## src/rtl/piso_frame_tx.sv

```systemverilog
`timescale 1ns/1ps
`default_nettype none
// ============================================================================
// Module   : piso_frame_tx
// Purpose  : Parallel-in / serial-out framing transmitter. Accepts a word over
//            a valid/ready handshake and sends it on a single line as
//            start bit, data bits (selectable order), optional even parity
//            and stop bit. Each serial bit is held for CLKS_PER_BIT cycles.
// Revision : 1.0 - initial release
// ============================================================================
module piso_frame_tx #(
  parameter int DATA_W       = 8,
  parameter int CLKS_PER_BIT = 4,
  parameter int PARITY_EN    = 0
) (
  input  logic              clk,
  input  logic              reset,
  input  logic              in_valid,
  input  logic [DATA_W-1:0] in_data,
  input  logic              lsb_first,
  output logic              in_ready,
  output logic              ser_out,
  output logic              busy,
  output logic              done
);

  // Counter widths never collapse to zero, so CLKS_PER_BIT=1 and DATA_W=1
  // still yield legal one-bit counters.
  localparam int CYC_W = (CLKS_PER_BIT > 1) ? $clog2(CLKS_PER_BIT) : 1;
  localparam int BIT_W = (DATA_W > 1) ? $clog2(DATA_W) : 1;

  localparam logic [CYC_W-1:0] C_CYC_LAST = CYC_W'(CLKS_PER_BIT - 1);
  localparam logic [BIT_W-1:0] C_BIT_LAST = BIT_W'(DATA_W - 1);

  typedef enum logic [2:0] {
    S_IDLE   = 3'd0,
    S_START  = 3'd1,
    S_DATA   = 3'd2,
    S_PARITY = 3'd3,
    S_STOP   = 3'd4
  } state_t;

  state_t            state_q, state_d;
  logic [DATA_W-1:0] shreg_q, shreg_d;
  logic              lsb_q, lsb_d;
  logic              par_q, par_d;
  logic [CYC_W-1:0]  cyc_q, cyc_d;
  logic [BIT_W-1:0]  bit_q, bit_d;
  logic              ser_out_q, ser_out_d;
  logic              busy_q, busy_d;
  logic              done_q, done_d;

  logic              w_bit_end;
  logic              w_next_data_bit;

  // The handshake is open whenever no frame is in flight.
  assign in_ready  = (state_q == S_IDLE);

  // Last cycle of the current serial bit period.
  assign w_bit_end = (cyc_q == C_CYC_LAST);

  // Frame sequencing: next state, shift register, bit/cycle counters, done.
  always_comb begin
    state_d = state_q;
    shreg_d = shreg_q;
    lsb_d   = lsb_q;
    par_d   = par_q;
    cyc_d   = cyc_q;
    bit_d   = bit_q;
    done_d  = 1'b0;

    // Bit-period counter runs in every active state and wraps each bit.
    if (state_q != S_IDLE) begin
      if (w_bit_end) begin
        cyc_d = '0;
      end else begin
        cyc_d = cyc_q + 1'b1;
      end
    end

    case (state_q)
      S_IDLE: begin
        if (in_valid) begin
          state_d = S_START;
          shreg_d = in_data;
          lsb_d   = lsb_first;
          par_d   = ^in_data;
          cyc_d   = '0;
          bit_d   = '0;
        end
      end

      S_START: begin
        if (w_bit_end) begin
          state_d = S_DATA;
        end
      end

      S_DATA: begin
        if (w_bit_end) begin
          // Consume the bit just sent; vacated positions fill with zero.
          if (lsb_q) begin
            shreg_d = shreg_q >> 1;
          end else begin
            shreg_d = shreg_q << 1;
          end
          if (bit_q == C_BIT_LAST) begin
            bit_d   = '0;
            state_d = (PARITY_EN != 0) ? S_PARITY : S_STOP;
          end else begin
            bit_d   = bit_q + 1'b1;
          end
        end
      end

      S_PARITY: begin
        if (w_bit_end) begin
          state_d = S_STOP;
        end
      end

      S_STOP: begin
        if (w_bit_end) begin
          state_d = S_IDLE;
          done_d  = 1'b1;
        end
      end

      default: begin
        state_d = S_IDLE;
      end
    endcase
  end

  // The line level is decided from the upcoming state so that ser_out can be
  // registered yet still drop on the very cycle after accept.
  assign w_next_data_bit = lsb_d ? shreg_d[0] : shreg_d[DATA_W-1];

  // Registered-output decode: line level and busy for the coming cycle.
  always_comb begin
    ser_out_d = 1'b1;
    busy_d    = (state_d != S_IDLE);
    case (state_d)
      S_IDLE:   ser_out_d = 1'b1;
      S_START:  ser_out_d = 1'b0;
      S_DATA:   ser_out_d = w_next_data_bit;
      S_PARITY: ser_out_d = par_d;
      S_STOP:   ser_out_d = 1'b1;
      default:  ser_out_d = 1'b1;
    endcase
  end

  // State and datapath registers; reset aborts any frame immediately.
  always_ff @(posedge clk or posedge reset) begin
    if (reset) begin
      state_q   <= S_IDLE;
      shreg_q   <= '0;
      lsb_q     <= 1'b0;
      par_q     <= 1'b0;
      cyc_q     <= '0;
      bit_q     <= '0;
      ser_out_q <= 1'b1;
      busy_q    <= 1'b0;
      done_q    <= 1'b0;
    end else begin
      state_q   <= state_d;
      shreg_q   <= shreg_d;
      lsb_q     <= lsb_d;
      par_q     <= par_d;
      cyc_q     <= cyc_d;
      bit_q     <= bit_d;
      ser_out_q <= ser_out_d;
      busy_q    <= busy_d;
      done_q    <= done_d;
    end
  end

  assign ser_out = ser_out_q;
  assign busy    = busy_q;
  assign done    = done_q;

endmodule
`default_nettype wire

```

## config.mk

```make
export PLATFORM = ihp-sg13g2
export DESIGN_NAME = piso_frame_tx
export DESIGN_NICKNAME = d
export VERILOG_FILES = /design/src/rtl/piso_frame_tx.sv
export SDC_FILE = /design/constraint.sdc
export NUM_CORES = 1
export LEC_CHECK = 0
export BUFFER_PORTS_ARGS = -buffer_cell sg13g2_buf_4
export CAP_MARGIN = 20
export CORE_AREA = 17 17 81 84
export CTS_CLUSTER_DIAMETER = 80
export DETAILED_ROUTE_END_ITERATION = 8
export DIE_AREA = 0 0 98 101
export PLACE_DENSITY = 0.76
export SETUP_SLACK_MARGIN = 0.5
export SLEW_MARGIN = 20
export SYNTH_ARGS = -nofsm -noshare
export SYNTH_HDL_FRONTEND = slang
export SYNTH_SLANG_ARGS = --single-unit
```

## constraint.sdc

```tcl
create_clock -name clk -period 1.05 [get_ports clk]
set_input_delay 0.105 -clock clk [delete_from_list [all_inputs] [get_ports clk]]
set_output_delay 0.105 -clock clk [all_outputs]
set_load 0.02 [all_outputs]
```

## ihp-sg13g2_excerpts/config.mk

```make
# Some lines of ihp-sg13g2/config.mk
# The design's config.mk overrides what is set with ?=.
export DONT_USE_CELLS += \
sg13g2_lgcp_1 \
sg13g2_sighold \
sg13g2_slgcp_1 \
sg13g2_dfrbp_2
export MIN_ROUTING_LAYER    ?= Metal2
export MAX_ROUTING_LAYER    ?= Metal5
```

## ihp-sg13g2_excerpts/tech.lef

```lef
# Some lines of ihp-sg13g2/lef/sg13g2_tech.lef
LAYER Metal1
  TYPE ROUTING ;
  DIRECTION HORIZONTAL ;
  PITCH 0.42 ;
  WIDTH 0.16 ;
END Metal1
LAYER Metal2
  TYPE ROUTING ;
  DIRECTION VERTICAL ;
  PITCH 0.48 ;
  WIDTH 0.20 ;
END Metal2
LAYER Metal3
  TYPE ROUTING ;
  DIRECTION HORIZONTAL ;
  PITCH 0.42 ;
  WIDTH 0.20 ;
END Metal3
LAYER Metal4
  TYPE ROUTING ;
  DIRECTION VERTICAL ;
  PITCH 0.48 ;
  WIDTH 0.20 ;
END Metal4
LAYER Metal5
  TYPE ROUTING ;
  DIRECTION HORIZONTAL ;
  PITCH 0.42 ;
  WIDTH 0.20 ;
END Metal5
# Some lines of ihp-sg13g2/lef/sg13g2_stdcell.lef
SITE CoreSite
  CLASS CORE ;
  SIZE 0.48 BY 3.78 ;
END CoreSite
```

## ihp-sg13g2_excerpts/setRC.tcl

```tcl
# Some lines of ihp-sg13g2/setRC.tcl
# kohm/um and pF/um, for estimates until the routed wires are extracted.
set_layer_rc -layer Metal2 -resistance 2.53519E-03 -capacitance 1.69121E-04
set_layer_rc -layer Metal3 -resistance 1.54329E-03 -capacitance 1.82832E-04
set_layer_rc -layer Metal4 -resistance 6.31424E-04 -capacitance 1.66454E-04
set_layer_rc -layer Metal5 -resistance 6.84051E-04 -capacitance 8.57431E-05
set_wire_rc -signal -resistance 2.07259E-03 -capacitance 1.73072E-04
set_wire_rc -clock -resistance 2.48603E-03 -capacitance 1.44812E-04
```

## ihp-sg13g2_excerpts/cells.lib

```liberty
/* Excerpt of the cell library that the flow read, with its values unchanged. It holds, for a
   selection of cell families, the type with the most total area after synthesis (run 1). It also
   covers part of the worst setup path after layout (run 1). Some of that path's arcs have their
   delay table, with only the index points near the path's slews and loads. Of an arc's conditions,
   only those that set its delay on the path are kept. Everything else is left out. */
/* ihp-sg13g2/lib/sg13g2_stdcell_typ_1p20V_25C.lib */
library (sg13g2_stdcell_typ_1p20V_25C) {
  delay_model : table_lookup;
  capacitive_load_unit (1,pf);
  leakage_power_unit : "1pW";
  time_unit : "1ns";
  voltage_unit : "1V";
  input_threshold_pct_fall : 50;
  input_threshold_pct_rise : 50;
  nom_temperature : 25;
  nom_voltage : 1.2;
  output_threshold_pct_fall : 50;
  output_threshold_pct_rise : 50;
  slew_lower_threshold_pct_fall : 20;
  slew_lower_threshold_pct_rise : 20;
  slew_upper_threshold_pct_fall : 80;
  slew_upper_threshold_pct_rise : 80;
  operating_conditions (sg13g2_stdcell_typ_1p20V_25C) {
    process : 1;
    temperature : 25;
    voltage : 1.2;
  }
  lu_table_template (TIMING_DELAY_7x7ds1) {
    variable_1 : input_net_transition;
    variable_2 : total_output_net_capacitance;
  }
  cell (sg13g2_a221oi_1) {
    area : 14.5152;
    pin (Y) {
      direction : "output";
      function : "!((A1*A2)+(B1*B2)+C1)";
      timing () {
        related_pin : "A2";
        timing_sense : negative_unate;
        timing_type : combinational;
        when : "(A1 * B1 * !B2 * !C1)";
        cell_rise (TIMING_DELAY_7x7ds1) {
          index_1 ("0.0966, 0.174, 0.3294");
          index_2 ("0.001, 0.0234, 0.039");
          values ( \
            "0.148888, 0.349803, 0.48724", \
            "0.16945, 0.373222, 0.510878", \
            "0.200227, 0.415539, 0.554807" \
          );
        }
      }
    }
    pin (A1) {
      direction : "input";
      capacitance : 0.00296655;
    }
    pin (A2) {
      direction : "input";
      capacitance : 0.00300247;
    }
    pin (B1) {
      direction : "input";
      capacitance : 0.00292453;
    }
    pin (B2) {
      direction : "input";
      capacitance : 0.00302059;
    }
    pin (C1) {
      direction : "input";
      capacitance : 0.0028559;
    }
  }
  cell (sg13g2_a22oi_1) {
    area : 10.8486;
    cell_leakage_power : 138.865;
    pin (Y) {
      direction : "output";
      function : "!((A1*A2)+(B1*B2))";
    }
    pin (A1) {
      direction : "input";
      capacitance : 0.00310361;
    }
    pin (A2) {
      direction : "input";
      capacitance : 0.00309569;
    }
    pin (B1) {
      direction : "input";
      capacitance : 0.00303787;
    }
    pin (B2) {
      direction : "input";
      capacitance : 0.00301539;
    }
  }
  cell (sg13g2_buf_1) {
    area : 7.2576;
    pin (X) {
      direction : "output";
      function : "A";
      timing () {
        related_pin : "A";
        timing_sense : positive_unate;
        timing_type : combinational;
        cell_rise (TIMING_DELAY_7x7ds1) {
          index_1 ("0.0186, 0.0966");
          index_2 ("0.001, 0.0234");
          values ( \
            "0.0497009, 0.115315", \
            "0.0829743, 0.149228" \
          );
        }
      }
    }
    pin (A) {
      direction : "input";
      capacitance : 0.00226339;
    }
  }
  cell (sg13g2_dfrbpq_1) {
    area : 48.9888;
    cell_leakage_power : 510.516;
    pin (Q) {
      direction : "output";
      function : "IQ";
    }
    pin (CLK) {
      direction : "input";
      capacitance : 0.00276968;
    }
    pin (D) {
      direction : "input";
      capacitance : 0.00141962;
    }
    pin (RESET_B) {
      direction : "input";
      capacitance : 0.00508666;
    }
    ff (IQ,IQN) {
      clear : "RESET_B'";
      clocked_on : "CLK";
      next_state : "D";
    }
  }
  cell (sg13g2_dfrbpq_2) {
    area : 50.8032;
    pin (Q) {
      direction : "output";
      function : "IQ";
      timing () {
        related_pin : "CLK";
        timing_sense : non_unate;
        timing_type : rising_edge;
        cell_rise (TIMING_DELAY_7x7ds1) {
          index_1 ("0.0186, 0.0966, 0.174");
          index_2 ("0.001, 0.0468, 0.078");
          values ( \
            "0.167479, 0.239245, 0.282804", \
            "0.205028, 0.276785, 0.320311", \
            "0.230715, 0.302456, 0.345941" \
          );
        }
      }
    }
    pin (CLK) {
      direction : "input";
      capacitance : 0.00277906;
    }
    pin (D) {
      direction : "input";
      capacitance : 0.00142328;
    }
    pin (RESET_B) {
      direction : "input";
      capacitance : 0.00513072;
    }
    ff (IQ,IQN) {
      clear : "RESET_B'";
      clocked_on : "CLK";
      next_state : "D";
    }
  }
  cell (sg13g2_nand2_1) {
    area : 7.2576;
    cell_leakage_power : 81.2456;
    pin (Y) {
      direction : "output";
      function : "!(A*B)";
    }
    pin (A) {
      direction : "input";
      capacitance : 0.00288593;
    }
    pin (B) {
      direction : "input";
      capacitance : 0.00297812;
    }
  }
  cell (sg13g2_nor2b_2) {
    area : 12.7008;
    pin (Y) {
      direction : "output";
      function : "!(A+!B_N)";
      timing () {
        related_pin : "B_N";
        timing_sense : positive_unate;
        timing_type : combinational;
        cell_rise (TIMING_DELAY_7x7ds1) {
          index_1 ("0.0186, 0.0966");
          index_2 ("0.001, 0.0468");
          values ( \
            "0.0785573, 0.213982", \
            "0.116584, 0.252127" \
          );
        }
      }
    }
    pin (A) {
      direction : "input";
      capacitance : 0.00567165;
    }
    pin (B_N) {
      direction : "input";
      capacitance : 0.00268047;
    }
  }
  cell (sg13g2_xnor2_1) {
    area : 14.5152;
    cell_leakage_power : 194.767;
    pin (Y) {
      direction : "output";
      function : "!(A^B)";
    }
    pin (A) {
      direction : "input";
      capacitance : 0.00562179;
    }
    pin (B) {
      direction : "input";
      capacitance : 0.00508831;
    }
  }
}
```

# Word-level counts from Yosys, hierarchy flattened
# Index checks and enable logic that the tools add are counted.
dict set report op_classes {
  add_sub_neg 2
  n_mul 0
  div 0
  magnitude_cmp 0
  eq_ne 11
  n_shift 0
  n_mux 27
  bitwise 0
  reduce_logical 6
}
# operator count
set op_table {}
lappend op_table {{$mux 3} 9}
lappend op_table {{$mux 8} 3}
lappend op_table {{$pmux 8 s2} 1}
lappend op_table {{$pmux 3 s5} 1}
lappend op_table {{$eq 3x2->1 const B} 4}
lappend op_table {{$mux 2} 4}
lappend op_table {{$reduce_xor 8->1} 1}
lappend op_table {{$mux 1} 7}
lappend op_table {{$eq 3x1->1 const B} 2}
lappend op_table {{$eq 3x3->1 const B} 2}
lappend op_table {{$pmux 3 s2} 1}
lappend op_table {{$reduce_bool 3->1} 2}
lappend op_table {{$ne 2x2->1 const B} 2}
lappend op_table {{$add 3x1->3 const B} 1}
lappend op_table {{$logic_not 3->1} 1}
lappend op_table {{$pmux 1 s3} 1}
lappend op_table {{$reduce_and 3->1} 1}
lappend op_table {{$add 2x1->2 const B} 1}
lappend op_table {{$eq 2x2->1 const B} 1}
lappend op_table {{$reduce_bool 2->1} 1}
dict set report totals {
  register_bits 21
  latchBits 0
  ramBits 0
  romBits 0
  input_bits 12
  out_inout_bits 4
  wordCells 56
  n_memories 0
}

# Depth between registers and ports, before layout
# Gate-level depths: netlist (run 1).
dict set report depth {
  ltp_word 6
  ltp_mapped 8
  ltp_nobuf 7
}

# Least setup slack after synthesis (run 1)
# No wires, ideal clock.
dict set report synth_timing {
  path_kind {flip-flop to flip-flop}
  startpoint {register state_q[1]}
  endpoint {register ser_out_q, in the netlist ser_out}
  setup_time_ns 0.121
  arrival_time_ns 0.859
  t_required_ns 0.929
  setup_slack_ns 0.070
  path_stages_with_launch 8
  path_buffers 0
  synth_period_minus_slack_ns 0.980
  path_cell_list {dfrbpq_1 > nor2_2 > nand2b_2 > inv_4 > and2_2 > a221oi_1 > a221oi_1 > nor2b_1}
}
dict set report synth_via {
  elab_cells_between_ends 20
  classes_between {eq/ne: 7; mux: 12; reduce/logical: 1}
}
# element line_no
set synth_rtl {}
lappend synth_rtl {{start: declaration} 43} ;# state_t state_q, state_d;
lappend synth_rtl {{start signal: assignment} 166} ;# state_q <= state_d;
lappend synth_rtl {{$logic_not 3->1 *} --}
lappend synth_rtl {{named net in_ready} 21} ;# output logic in_ready,
lappend synth_rtl {{$pmux 3 s5 (tied with other cells)} 81} ;# case (state_q)
lappend synth_rtl {{$eq 3x2->1 (tied with other cells)} 143} ;# case (state_d)
lappend synth_rtl {{$pmux 1 s3 *} 143}
lappend synth_rtl {{end signal: assignment} 172} ;# ser_out_q <= ser_out_d;
lappend synth_rtl {{end: declaration} 49} ;# logic ser_out_q, ser_out_d;
# The timed path passes the listed nets; every way through them passes the cells marked *.
# A chain may end at the register's enable or synchronous reset.

# Worst setup path in the final report (run 1)
dict set report layout_timing {
  startpoint {register state_q[1]}
  endpoint {register ser_out_q, in the netlist ser_out}
}
dict set report layout_via {
  elab_chain_len 5
  elab_cells_between_ends 20
  classes_between {eq/ne: 7; mux: 12; reduce/logical: 1}
}
# element line_no
set layout_rtl {}
lappend layout_rtl {{$mux 3} 107} ;# if (bit_q == C_BIT_LAST) begin
lappend layout_rtl {{$mux 3} 100} ;# if (w_bit_end) begin
lappend layout_rtl {{$pmux 3 s5} 81}
lappend layout_rtl {{$eq 3x2->1 or $eq 3x1->1 (tied branches)} 143}
lappend layout_rtl {{$pmux 1 s3 *} 143}
# Every way passes the cells marked *; elsewhere a longest branch is shown, timed or not.

# Use of the excerpt's cells after synthesis (run 1)
# lib_cell count area_um2
set synth_cell_usage {}
lappend synth_cell_usage {dfrbpq_1 21 1028.8}
lappend synth_cell_usage {nand2_1 19 137.9}
lappend synth_cell_usage {a22oi_1 10 108.5}
lappend synth_cell_usage {xnor2_1 7 101.6}
lappend synth_cell_usage {a221oi_1 4 58.1}
lappend synth_cell_usage {nor2b_2 1 12.7}
lappend synth_cell_usage {{types not in the excerpt (25)} 66 693.1}
lappend synth_cell_usage {total 128 2140.6}

# Slew, load and delay along the final worst setup path (run 1)
# Extracted parasitics: loads include the wires, and delays are computed at the effective capacitance, not at the whole load.
dict set report layout_launch {
  path_kind {flip-flop to flip-flop}
  launch_clock_arrival_ns 0.1942
}
# lib_cell arc edges wire_delay_in_ns input_transition_ns fanout load_cap_pF cell_delay_ns t_out_ns
set layout_path_arcs {}
lappend layout_path_arcs {dfrbpq_2 CLK->Q rise->rise 0.0000 0.0614 5 0.0252 0.2258 0.4200}
lappend layout_path_arcs {nor2b_2 B_N->Y rise->rise 0.0004 0.0627 3 0.0139 0.1382 0.5586}
lappend layout_path_arcs {buf_1 A->X rise->rise 0.0001 0.0762 1 0.0053 0.0870 0.6457}
lappend layout_path_arcs {a22oi_1 A2->Y rise->fall 0.0000 0.0328 3 0.0143 0.1110 0.7567}
lappend layout_path_arcs {a221oi_1 A2->Y fall->rise 0.0002 0.1140 1 0.0095 0.2296 0.9865}
lappend layout_path_arcs {a221oi_1 B1->Y rise->fall 0.0001 0.1815 1 0.0037 0.1135 1.1001}
lappend layout_path_arcs {nor2b_1 A->Y fall->rise 0.0000 0.0905 1 0.0047 0.0801 1.1802}
dict set report layout_path_end {
  arrival_time_ns 1.1803
  t_required_ns 1.1247
  setup_slack_ns -0.0556
}

==> results.md, run 1 <==
- Status: finished, violations left
- Failing checks: setup timing
- Clock power share: 7.6%
- Final WL: 4610 um
- Seq/Total Area, Yosys: 48.1%
- First-pass GRT wire length: 7070 um
- WL/cell: 24.2 um
- WL Metal4: 530 um
- Yosys warns: 1
- H-Tree Depth: 2
- Syn avg cell area: 16.7 um^2
- Area growth from synthesis to layout: 37.1%
- CP Cell Sequence: nor2b_2 -> buf_1 -> a22oi_1 -> a221oi_1 -> a221oi_1 -> nor2b_1
- Worst slew pin tran: 0.242 ns
- Total power: 3790 uW
- Setup crit end kind: flip-flop
- CP max stage cell: dfrbpq_2
- Top Family by Delay on Critical Path: compound AO/OA/AOI/OAI gates
- Detail Route Antenna Nets: 0
- VDD IR-drop max: 15700 uV
- #FFs+latches synth: 21
- Setup CP Type: reg -> reg
- Placed Cells: 152
- # Taps: 0
- Slack of the critical path: -0.0556 ns
- Clock latency on the worst-skew pair: 0.21 ns
- Final HPWL DP: 2850 um
- Int Power: 2610 uW
- Clock Tree Buf Depth: 2
- Largest net degree at the start of global routing: 9
- P_sw: 1180 uW
- Die span in x: 98 um
- Syn_nets: 140
- Pins Over Slew Limit: 0
- Switching power share of the total: 31.1%
- Vias per Instance: 6.38
- Final setup viols: 3
- Most numerous cell in the Yosys netlist: dfrbpq_1
- Core box area: 4070 um^2
- Simple-gate share of the synthesized area: 22.1%
- Worst Path Max Fanout: 5
- WL Metal2: 2270 um
- Die Area: 9900 um^2
- Starting DRT DRC Count: 101
- DRC Markers: 0
- Post-synth top area cell: dfrbpq_1
- Die height: 101 um
- Root buffer cell: buf_2
- Minimum clock period: 1.11 ns
- Largest family of logic cells by synthesized area: simple AND/OR/NAND/NOR gates
- Max-fanout violation count: 0
- Overall routing resource usage: 6.53%
- Critical Path Max Stage Delay: 0.23 ns
- CP dominant cell by count: a221oi_1
- Synth unique cells: 31
- Worst Skew: 0.0110 ns
- Top post-synthesis cells by count: dfrbpq_1 (21), nand2_1 (19), a22oi_1 (10), o21ai_1 (8)
- GRT overflow: 0
- Top-area cell type share of the netlist area: 48.1%
- Share of cells above drive strength 1: 38.2%
- Fillers: 162
- Startpoint types: flip-flop
- F_max: 904 MHz
- Vias in the first global route: 1164
- Drt first pass iters: 4
- Fin crit share: 105%
- Compound-Gate Fraction of Synth Area: 15.5%
- CTS buffer count: 5
- GP Congestion: 0.471
- Syn Inst Count: 128
- DR WL Metal3: 1820 um
- Clock Pin Slew Worst Setup and Hold Paths: 0.06 ns
- # clock sinks: 21
- Crit path DAT: 1.18 ns
- Layout Nets: 202
- Buf+Inv Stages, Crit Path: 1
- Non-filler instance count after layout: 191
- Worst slack, placed: -0.0322 ns
- Max cap viols: 0
- Mux cell area share after synthesis: 4.24%
- # diodes: 0
- Xor and xnor area share after synthesis: 4.75%
- Req. time, crit path: 1.12 ns
- Final hold viol count: 0
- Initial antenna violation count: 0
- Mapped cell area: 2140 um^2
- Comb power frac: 45.6%
- Initial Utilization: 52.6%
- Vias: 1218
- Site Rows: 17
- IO Port Bufs: 15
- Flop pwr share: 46.8%
- Primary FF master, synth: dfrbpq_1
- CTS tree: done
- RSZ-0062 raised after global routing: true
- Boundary Pins: 16
- Top cells by area, synth: dfrbpq_1 (48%), nand2_1 (6.4%), a22oi_1 (5.1%)
- Lkg Pwr: 0.0993 uW
- Worst Hold Class: in -> reg
- Pwr Density: 1290 nW/um^2
- Rel. slew slack: 90.3%
final cells by class:
| type | instances | area, um^2 | area share, % |
|---|---|---|---|
| flip-flops and latches | 21 | 1040 | 35.5 |
| clock buffers | 5 | 45.4 | 1.55 |
| inverters | 8 | 52.6 | 1.79 |
| clock inverters | 3 | 16.3 | 0.556 |
| repair buffers | 59 | 684 | 23.3 |
| multi-input cells | 95 | 1090 | 37.3 |
sequential cells by signal, summed over array words and instances (netlist names):
| signal | cells |
|---|---|
| cyc_q | 2 |
| done | 1 |
| par_q | 1 |
| shreg_q | 8 |
| lsb_q | 1 |
| busy | 1 |
| bit_q | 3 |
| state_q | 3 |
| ser_out | 1 |
cells in the final DEF (no fill, tap or decap), types with 2 or more instances in the layout:
cell type	count
buf_1	31
nand2_2	14
dfrbpq_1	13
buf_2	12
buf_4	11
a22oi_1	10
buf_8	10
inv_1	8
o21ai_1	8
dfrbpq_2	8
xnor2_1	7
nor2_2	6
nand2_1	6
a21oi_1	5
mux2_1	5
a221oi_1	4
a21o_1	3
nand2b_1	3
nor2b_1	3
inv_2	2
nand2b_2	2
and2_2	2
nand3b_1	2
nor4_2	2
and3_1	2
nor2_1	2
nand3_1	2
power groups by stage:
| stage | sequential, uW | combinational (uW) | clock (uW) |
|---|---|---|---|
| 5_1_grt | 1810 | 1880 | 325 |
| 3_5_place_dp | 1780 | 1110 | 0 |
| 3_3_place_gp | 1760 | 1080 | 0 |
| 4_1_cts | 1770 | 1510 | 293 |
| 2_1_floorplan | 1730 | 833 | 0 |
| 6_report | 1770 | 1730 | 287 |
path summary, 6_finish.rpt:
path / start / endpoint / slack [ns] / cells past startpoint
max in group asynchronous: reset / shreg_q[1] / 0.59 / 3
max: state_q[1] / ser_out / -0.06 / 6
max reg2reg: state_q[1] / ser_out / -0.06 / 6
min reg2reg: shreg_q[4] / shreg_q[4] / 0.32 / 2
min: lsb_first / lsb_q / 0.13 / 3
min in group asynchronous: reset / cyc_q[0] / 0.15 / 2
stage by stage:
step	utilization (%)	hold slack (ns)	cell area, um^2	setup TNS [ns]
2_1_floorplan	-	0.225	2160	0
3_3_place_gp	59.2	0.288	2410	0
3_5_place_dp	59.2	0.298	2410	-0.0322
4_1_cts	69.1	0.104	2810	0
5_1_grt	72.1	0.102	2940	-0.725
6_report	72.1	0.126	2940	-0.101
layer usage:
metal / track usage (%) / up-vias / share of wire, %
Metal3: 9.45 / 82 / 39
Metal5: 0 / - / 0
Metal4: 0.431 / 0 / 11
Metal2: 17.1 / 546 / 49
Metal1: - / 590 / -
timing repair:
action / CTS / global route
gates resized for setup: 30 / 14
setup buffers: 22 / 9
endpoints found under the setup margin: 25 / 25
pin swaps: 13 / 10
hold buffers: 0 / 0
cells by family after synthesis:
kind of cell	Yosys count
buffers and inverters	12
flip-flops	21
AO/OA/AOI/OAI	31
AND/OR/NAND/NOR	52
multiplexers	5
XOR/XNOR	7
tightest hold or removal path, delay by kind of cell:
kind,cells,cell delay (ns)
buffers and inverters,1,0.06
AND/OR/NAND/NOR,2,0.13
Power figures use the tool's default switching activity.
==> run 2: changes to the inputs <==
--- a/config.mk
+++ b/config.mk
@@ -5,7 +5,7 @@
 export SDC_FILE = /design/constraint.sdc
 export NUM_CORES = 1
 export LEC_CHECK = 0
-export BUFFER_PORTS_ARGS = -buffer_cell sg13g2_buf_4
+export BUFFER_PORTS_ARGS = -buffer_cell sg13g2_buf_1
 export CAP_MARGIN = 20
 export CORE_AREA = 17 17 81 84
 export CTS_CLUSTER_DIAMETER = 80
==> run 2 against run 1 <==
Net effect: die area unchanged; largest power group is now combinational cells; clock skew fell by 0.0030 ns; critical endpoint unchanged; the flow still finishes with violations (setup timing); register-to-register slack worse by 0.02 ns.
==> results.md, run 2 (synthesized netlist as in run 1, its figures left out) <==
- RSZ-0062 raised after global routing: true (unchanged)
- Fin crit share: 107% (was 105%)
- Final HPWL DP: 2830 um (was 2850 um)
- Most common cell after layout, fill and taps aside: buf_1 (unchanged)
- GP Congestion: 0.470 (was 0.471)
- CP dominant cell by count: a221oi_1 (unchanged)
- Worst Skew: 0.00808 ns (was 0.0110 ns)
- Root buffer cell: buf_2 (unchanged)
- Vias per Instance: 6.62 (was 6.38)
- Core box area: 4070 um^2 (unchanged)
- Comb power frac: 47.8% (was 45.6%)
- Flop pwr share: 45.1% (was 46.8%)
- Critical Path Max Stage Delay: 0.21 ns (was 0.23 ns)
- Starting DRT DRC Count: 131 (was 101)
- VDD IR-drop max: 20500 uV (was 15700 uV)
- DRC Markers: 0 (unchanged)
- CP max stage cell: dfrbpq_2 (unchanged)
- CTS tree: done (unchanged)
- Switching power share of the total: 30.9% (was 31.1%)
- WL/cell: 26.1 um (was 24.2 um)
- Commonest non-fill, non-tap cells in the layout: buf_1 (39), dfrbpq_1 (13), nand2_2 (12) (was buf_1 (31), nand2_2 (14), dfrbpq_1 (13))
- Rel. slew slack: 90.3% (about the same)
- Clock Tree Buf Depth: 2 (unchanged)
- Biggest register: shreg_q (unchanged)
- Int Power: 2740 uW (was 2610 uW)
- Vias in the first global route: 1198 (was 1164)
- # diodes: 0 (unchanged)
- Fillers: 168 (was 162)
- Crit path DAT: 1.21 ns (was 1.18 ns)
- Final hold viol count: 0 (unchanged)
- Top flop regs: shreg_q (8), bit_q (3), state_q (3) (unchanged)
- Detail Route Antenna Nets: 0 (unchanged)
- Reg area: 1040 um^2 (unchanged)
- Final setup viols: 8 (was 3)
- Req. time, crit path: 1.14 ns (was 1.12 ns)
- First-pass GRT wire length: 7640 um (was 7070 um)
- Setup CP Type: reg -> reg (unchanged)
- Minimum clock period: 1.12 ns (was 1.11 ns)
- Site Rows: 17 (unchanged)
- Layout Nets: 201 (was 202)
- Hold buffers post-CTS: 0 (unchanged)
- Max cap viols: 0 (unchanged)
- Setup crit end kind: flip-flop (unchanged)
- Die span in x: 98 um (unchanged)
- Crit path depth: 8 (was 6)
- Total power: 3970 uW (was 3790 uW)
- CP Cell Sequence: buf_1 -> nor2_2 -> nand2b_2 -> inv_4 -> and2_2 -> a221oi_1 -> a221oi_1 -> nor2b_1 (was nor2b_2 -> buf_1 -> a22oi_1 -> a221oi_1 -> a221oi_1 -> nor2b_1)
- # Taps: 0 (unchanged)
- P_sw: 1230 uW (was 1180 uW)
- F_max: 890 MHz (was 904 MHz)
- Multi-input logic area: 1070 um^2 (was 1090 um^2)
- Worst Hold Depth: 3 (unchanged)
- Max-fanout violation count: 0 (unchanged)
- Max FFs per register: 8 (unchanged)
- Clock Pin Slew Worst Setup and Hold Paths: 0.06 ns (about the same)
- Startpoint types: flip-flop (unchanged)
- Failing checks: setup timing (unchanged)
- Lkg Pwr: 0.0986 uW (was 0.0993 uW)
- Worst Hold Class: in -> reg (unchanged)
- Boundary Pins: 16 (unchanged)
- Initial Utilization: 52.6% (unchanged)
- Top Family by Delay on Critical Path: simple AND/OR/NAND/NOR gates (was compound AO/OA/AOI/OAI gates)
- CTS buffer count: 5 (unchanged)
- # clock sinks: 21 (unchanged)
- IO Port Bufs: 15 (unchanged)
- Overall routing resource usage: 7.04% (was 6.53%)
- Worst Path Max Fanout: 7 (was 5)
- Setup TNS: -0.205 ns (was -0.101 ns)
- Die Area: 9900 um^2 (unchanged)
- Slack of the critical path: -0.0735 ns (was -0.0556 ns)
- Pins Over Slew Limit: 0 (unchanged)
- Clock latency on the worst-skew pair: 0.20 ns (was 0.21 ns)
- Die height: 101 um (unchanged)
- Pwr Density: 1350 nW/um^2 (was 1290 nW/um^2)
- Drt first pass iters: 4 (unchanged)
- Vias: 1258 (was 1218)
- Buf+Inv Stages, Crit Path: 2 (was 1)
- Final WL: 4970 um (was 4610 um)
- H-Tree Depth: 2 (unchanged)
- Status: finished, violations left (unchanged)
- Clock power share: 7.1% (was 7.6%)
- Area growth from synthesis to layout: 36.9% (was 37.1%)
- Worst slew pin tran: 0.242 ns (about the same)
- Reg2reg path depth: 8 (was 6)
- Initial antenna violation count: 0 (unchanged)
- Share of cells above drive strength 1: 32.1% (was 38.2%)
- GRT overflow: 0 (unchanged)
- Largest net degree at the start of global routing: 9 (unchanged)
==> run 2: per-layer routing <==
layer	global-route usage, %	up-vias	wire length, um
Metal5	0	-	0
Metal4	0.958	0	644
Metal3	9.56	99	1960
Metal2	18.7	573	2360
Metal1	-	586	-
==> run 2: repair_timing <==
action	4_1_cts	5_1_grt
endpoints found under the setup margin	25	25
gates resized for setup	44	7
pin swaps	8	11
cloned	0	0
setup buffers	22	8
==> run 2: cell type report <==
class / instances / share of cell area, %
repair buffers: 58 / 23.9
inverters: 8 / 1.86
multi-input cells: 95 / 36.6
flip-flops and latches: 21 / 35.6
clock inverters: 3 / 0.557
clock buffers: 5 / 1.55
==> run 2: stage by stage <==
step	cell area [um^2]	cells	hold slack (ns)	util, %	setup slack [ns]
floorplan	2160	128	0.225	-	0.0883
global placement	2310	152	0.288	56.6	0.0486
detailed placement	2310	152	0.295	56.6	-0.0434
CTS	2850	182	0.121	70.1	-0.00363
global route	2930	190	0.116	72.0	-0.141
finish	2930	190	0.131	72.0	-0.0735
==> run 2: power by group through the flow <==
stage               registers (uW)  clock network, uW  logic, uW
floorplan                     1730                  0        833
global placement              1760                  0       1040
detailed placement            1780                  0       1060
CTS                           1770                288       1710
global route                  1810                328       2020
finish                        1790                282       1890
==> run 2: worst paths after layout <==
kind	startpoint	end	slack (ns)
max	state_q[1]	ser_out	-0.07
min	in_data[6]	shreg_q[6]	0.13
max reg2reg	state_q[1]	ser_out	-0.07
min reg2reg	shreg_q[2]	shreg_q[2]	0.32
max in group asynchronous	reset	bit_q[1]	0.58
min in group asynchronous	reset	state_q[0]	0.15
==> run 2: worst register-to-register path, delay by kind of cell (launching register included) <==
| kind | cells | stage delay (ns) |
|---|---|---|
| compound gates | 2 | 0.33 |
| buf+inv | 2 | 0.13 |
| flops | 1 | 0.21 |
| simple gates | 4 | 0.33 |
==> run 3: changes to the inputs <==
--- a/config.mk
+++ b/config.mk
@@ -13,6 +13,7 @@
 export DIE_AREA = 0 0 98 101
 export PLACE_DENSITY = 0.76
 export SETUP_SLACK_MARGIN = 0.5
+export SKIP_CTS_REPAIR_TIMING = 1
 export SLEW_MARGIN = 20
 export SYNTH_ARGS = -nofsm -noshare
 export SYNTH_HDL_FRONTEND = slang
==> run 3 against run 2 <==
Net effect: the flow still finishes with violations (setup timing); fmax is 0.24% lower; clock power shrank 2%; wire length fell by 16%; core utilization down 4.5 points; critical endpoint unchanged.
==> results.md, run 3 (synthesized netlist as in run 1, its figures left out) <==
- Crit path DAT: 1.21 ns (about the same)
- Rel. slew slack: 90.5% (was 90.3%)
- Req. time, crit path: 1.13 ns (was 1.14 ns)
- Die height: 101 um (unchanged)
- Overall routing resource usage: 5.59% (was 7.04%)
- Reg2reg start: state_q[2] (was state_q[1])
- Die Area: 9900 um^2 (unchanged)
- Worst Hold Depth: 3 (unchanged)
- Most common cell after layout, fill and taps aside: buf_1 (unchanged)
- Core box area: 4070 um^2 (unchanged)
- Int Power: 2580 uW (was 2740 uW)
- Share of cells above drive strength 1: 31.4% (was 32.1%)
- # Taps: 0 (unchanged)
- RSZ-0062 raised after global routing: true (unchanged)
- Clock latency on the worst-skew pair: 0.20 ns (about the same)
- P_sw: 1110 uW (was 1230 uW)
- CP max stage cell: dfrbpq_2 (unchanged)
- Die span in x: 98 um (unchanged)
- Root buffer cell: buf_2 (unchanged)
- Worst Skew: 0.00994 ns (was 0.00808 ns)
- Initial antenna violation count: 0 (unchanged)
- Top flop regs: shreg_q (8), bit_q (3), state_q (3) (unchanged)
- Setup CP Type: reg -> reg (unchanged)
- Starting DRT DRC Count: 135 (was 131)
- WL/cell: 23.8 um (was 26.1 um)
- Setup TNS: -0.0768 ns (was -0.205 ns)
- Flop pwr share: 48.4% (was 45.1%)
- Biggest register: shreg_q (unchanged)
- Crit path depth: 5 (was 8)
- Clock Pin Slew Worst Setup and Hold Paths: 0.07 ns (was 0.06 ns)
- Setup crit end kind: flip-flop (unchanged)
- CP Cell Sequence: nand2b_1 -> nor4_1 -> a221oi_1 -> a221oi_1 -> nor2b_1 (was buf_1 -> nor2_2 -> nand2b_2 -> inv_4 -> and2_2 -> a221oi_1 -> a221oi_1 -> nor2b_1)
- WL Metal2: 2040 um (was 2360 um)
- Vias: 1156 (was 1258)
- Status: finished, violations left (unchanged)
- Clock power share: 7.5% (was 7.1%)
- Failing checks: setup timing (unchanged)
- GP Congestion: 0.470 (unchanged)
- First-pass GRT wire length: 6080 um (was 7640 um)
- Max-fanout violation count: 0 (unchanged)
- WL Metal4: 467 um (was 644 um)
- Crit. Startpoint: state_q[2] (was state_q[1])
- Minimum clock period: 1.13 ns (was 1.12 ns)
- Startpoint types: flip-flop (unchanged)
- Top Family by Delay on Critical Path: simple AND/OR/NAND/NOR gates (unchanged)
- Worst Path Max Fanout: 8 (was 7)
- Max FFs per register: 8 (unchanged)
- F_max: 888 MHz (was 890 MHz)
- DR WL Metal3: 1650 um (was 1960 um)
- Final hold viol count: 0 (unchanged)
- # diodes: 0 (unchanged)
- Boundary Pins: 16 (unchanged)
- Startpoint of the worst hold path: in_data[6] (unchanged)
- Initial Utilization: 52.6% (unchanged)
- Worst slack, placed: -0.0434 ns (unchanged)
- Layout Nets: 186 (was 201)
- Final setup viols: 2 (was 8)
- Post-DP Area: 2310 um^2 (unchanged)
- H-Tree Depth: 2 (unchanged)
- Area growth from synthesis to layout: 28.3% (was 36.9%)
- Vias in the first global route: 1013 (was 1198)
- Slack of the critical path: -0.0762 ns (was -0.0735 ns)
- Largest net degree at the start of global routing: 9 (unchanged)
- CTS buffer count: 5 (unchanged)
- DRC Markers: 0 (unchanged)
- Buf+Inv Stages, Crit Path: 0 (was 2)
- Fin crit share: 107% (about the same)
- Clock Tree Buf Depth: 2 (unchanged)
- Critical Path Max Stage Delay: 0.24 ns (was 0.21 ns)
- GRT overflow: 0 (unchanged)
- Max cap viols: 0 (unchanged)
- VDD IR-drop max: 21700 uV (was 20500 uV)
- Site Rows: 17 (unchanged)
- Worst slew pin tran: 0.238 ns (was 0.242 ns)
- CP dominant cell by count: a221oi_1 (unchanged)
- Pins Over Slew Limit: 0 (unchanged)
- Pwr Density: 1340 nW/um^2 (was 1350 nW/um^2)
- Drt first pass iters: 4 (unchanged)
- # clock sinks: 21 (unchanged)
- CTS tree: done (unchanged)
- Comb power frac: 44.1% (was 47.8%)
- IO Port Bufs: 15 (unchanged)
- Final HPWL DP: 2830 um (unchanged)
- Switching power share of the total: 30.1% (was 30.9%)
- Worst Hold Class: in -> reg (unchanged)
- Vias per Instance: 6.61 (was 6.62)
- Final core occ: 67.5% (was 72.0%)
- Final WL: 4170 um (was 4970 um)
- Detail Route Antenna Nets: 0 (unchanged)
- Commonest non-fill, non-tap cells in the layout: buf_1 (30), nand2_2 (13), dfrbpq_1 (13) (was buf_1 (39), dfrbpq_1 (13), nand2_2 (12))
- Lkg Pwr: 0.106 uW (was 0.0986 uW)
- Final instance area: 2750 um^2 (was 2930 um^2)
- Reg2reg path depth: 5 (was 8)
-- run 3: cell count changes in the layout (fill, tap and decap cells not counted), sizes merged --
| cell | delta |
|---|---|
| buf | -15 |
-- run 3: area by class of cell --
type                    count  area, um^2
clock inverters             3        16.3
fillers                   190        1320
repair buffers             43         524
inverters                   8        54.4
flip-flops and latches     21        1040
multi-input cells          95        1060
clock buffers               5        45.4
-- run 3: worst reg2reg max path: cells and delay by family (launching register included) --
family          cells  stage delay [ns]
flops               1             0.24
compound gates      2             0.30
simple gates        3             0.47
-- run 3: per-stage QoR --
step / hold slack [ns] / std cells / power, uW
detailed placement: 0.295 / 152 / 2840
global placement: 0.288 / 152 / 2790
global route: 0.118 / 175 / 3890
finish: 0.139 / 175 / 3690
CTS: 0.121 / 160 / 3120
floorplan: 0.225 / 128 / 2560
-- run 3: final timing paths --
kind	end	slack (ns)
max	ser_out	-0.08
min	shreg_q[6]	0.14
max reg2reg	ser_out	-0.08
min reg2reg	bit_q[2]	0.32
max in group asynchronous	shreg_q[6]	0.58
min in group asynchronous	cyc_q[1]	0.16
-- run 3: power groups by stage --
| stage | registers [uW] | clock network [uW] | logic [uW] |
|---|---|---|---|
| final | 1780 | 276 | 1630 |
| after global placement | 1760 | 0 | 1040 |
| after global routing | 1810 | 322 | 1760 |
| after floorplan | 1730 | 0 | 833 |
| after CTS | 1750 | 288 | 1070 |
| after detailed placement | 1780 | 0 | 1060 |
-- run 3: metal layers --
metal   part of all wire, %  vias to the layer above  track usage [%]
Metal5                    0                        -                0
Metal4                   11                        0                0
Metal3                   40                       80             8.17
Metal2                   49                      520             14.9
Metal1                    -                      556                -
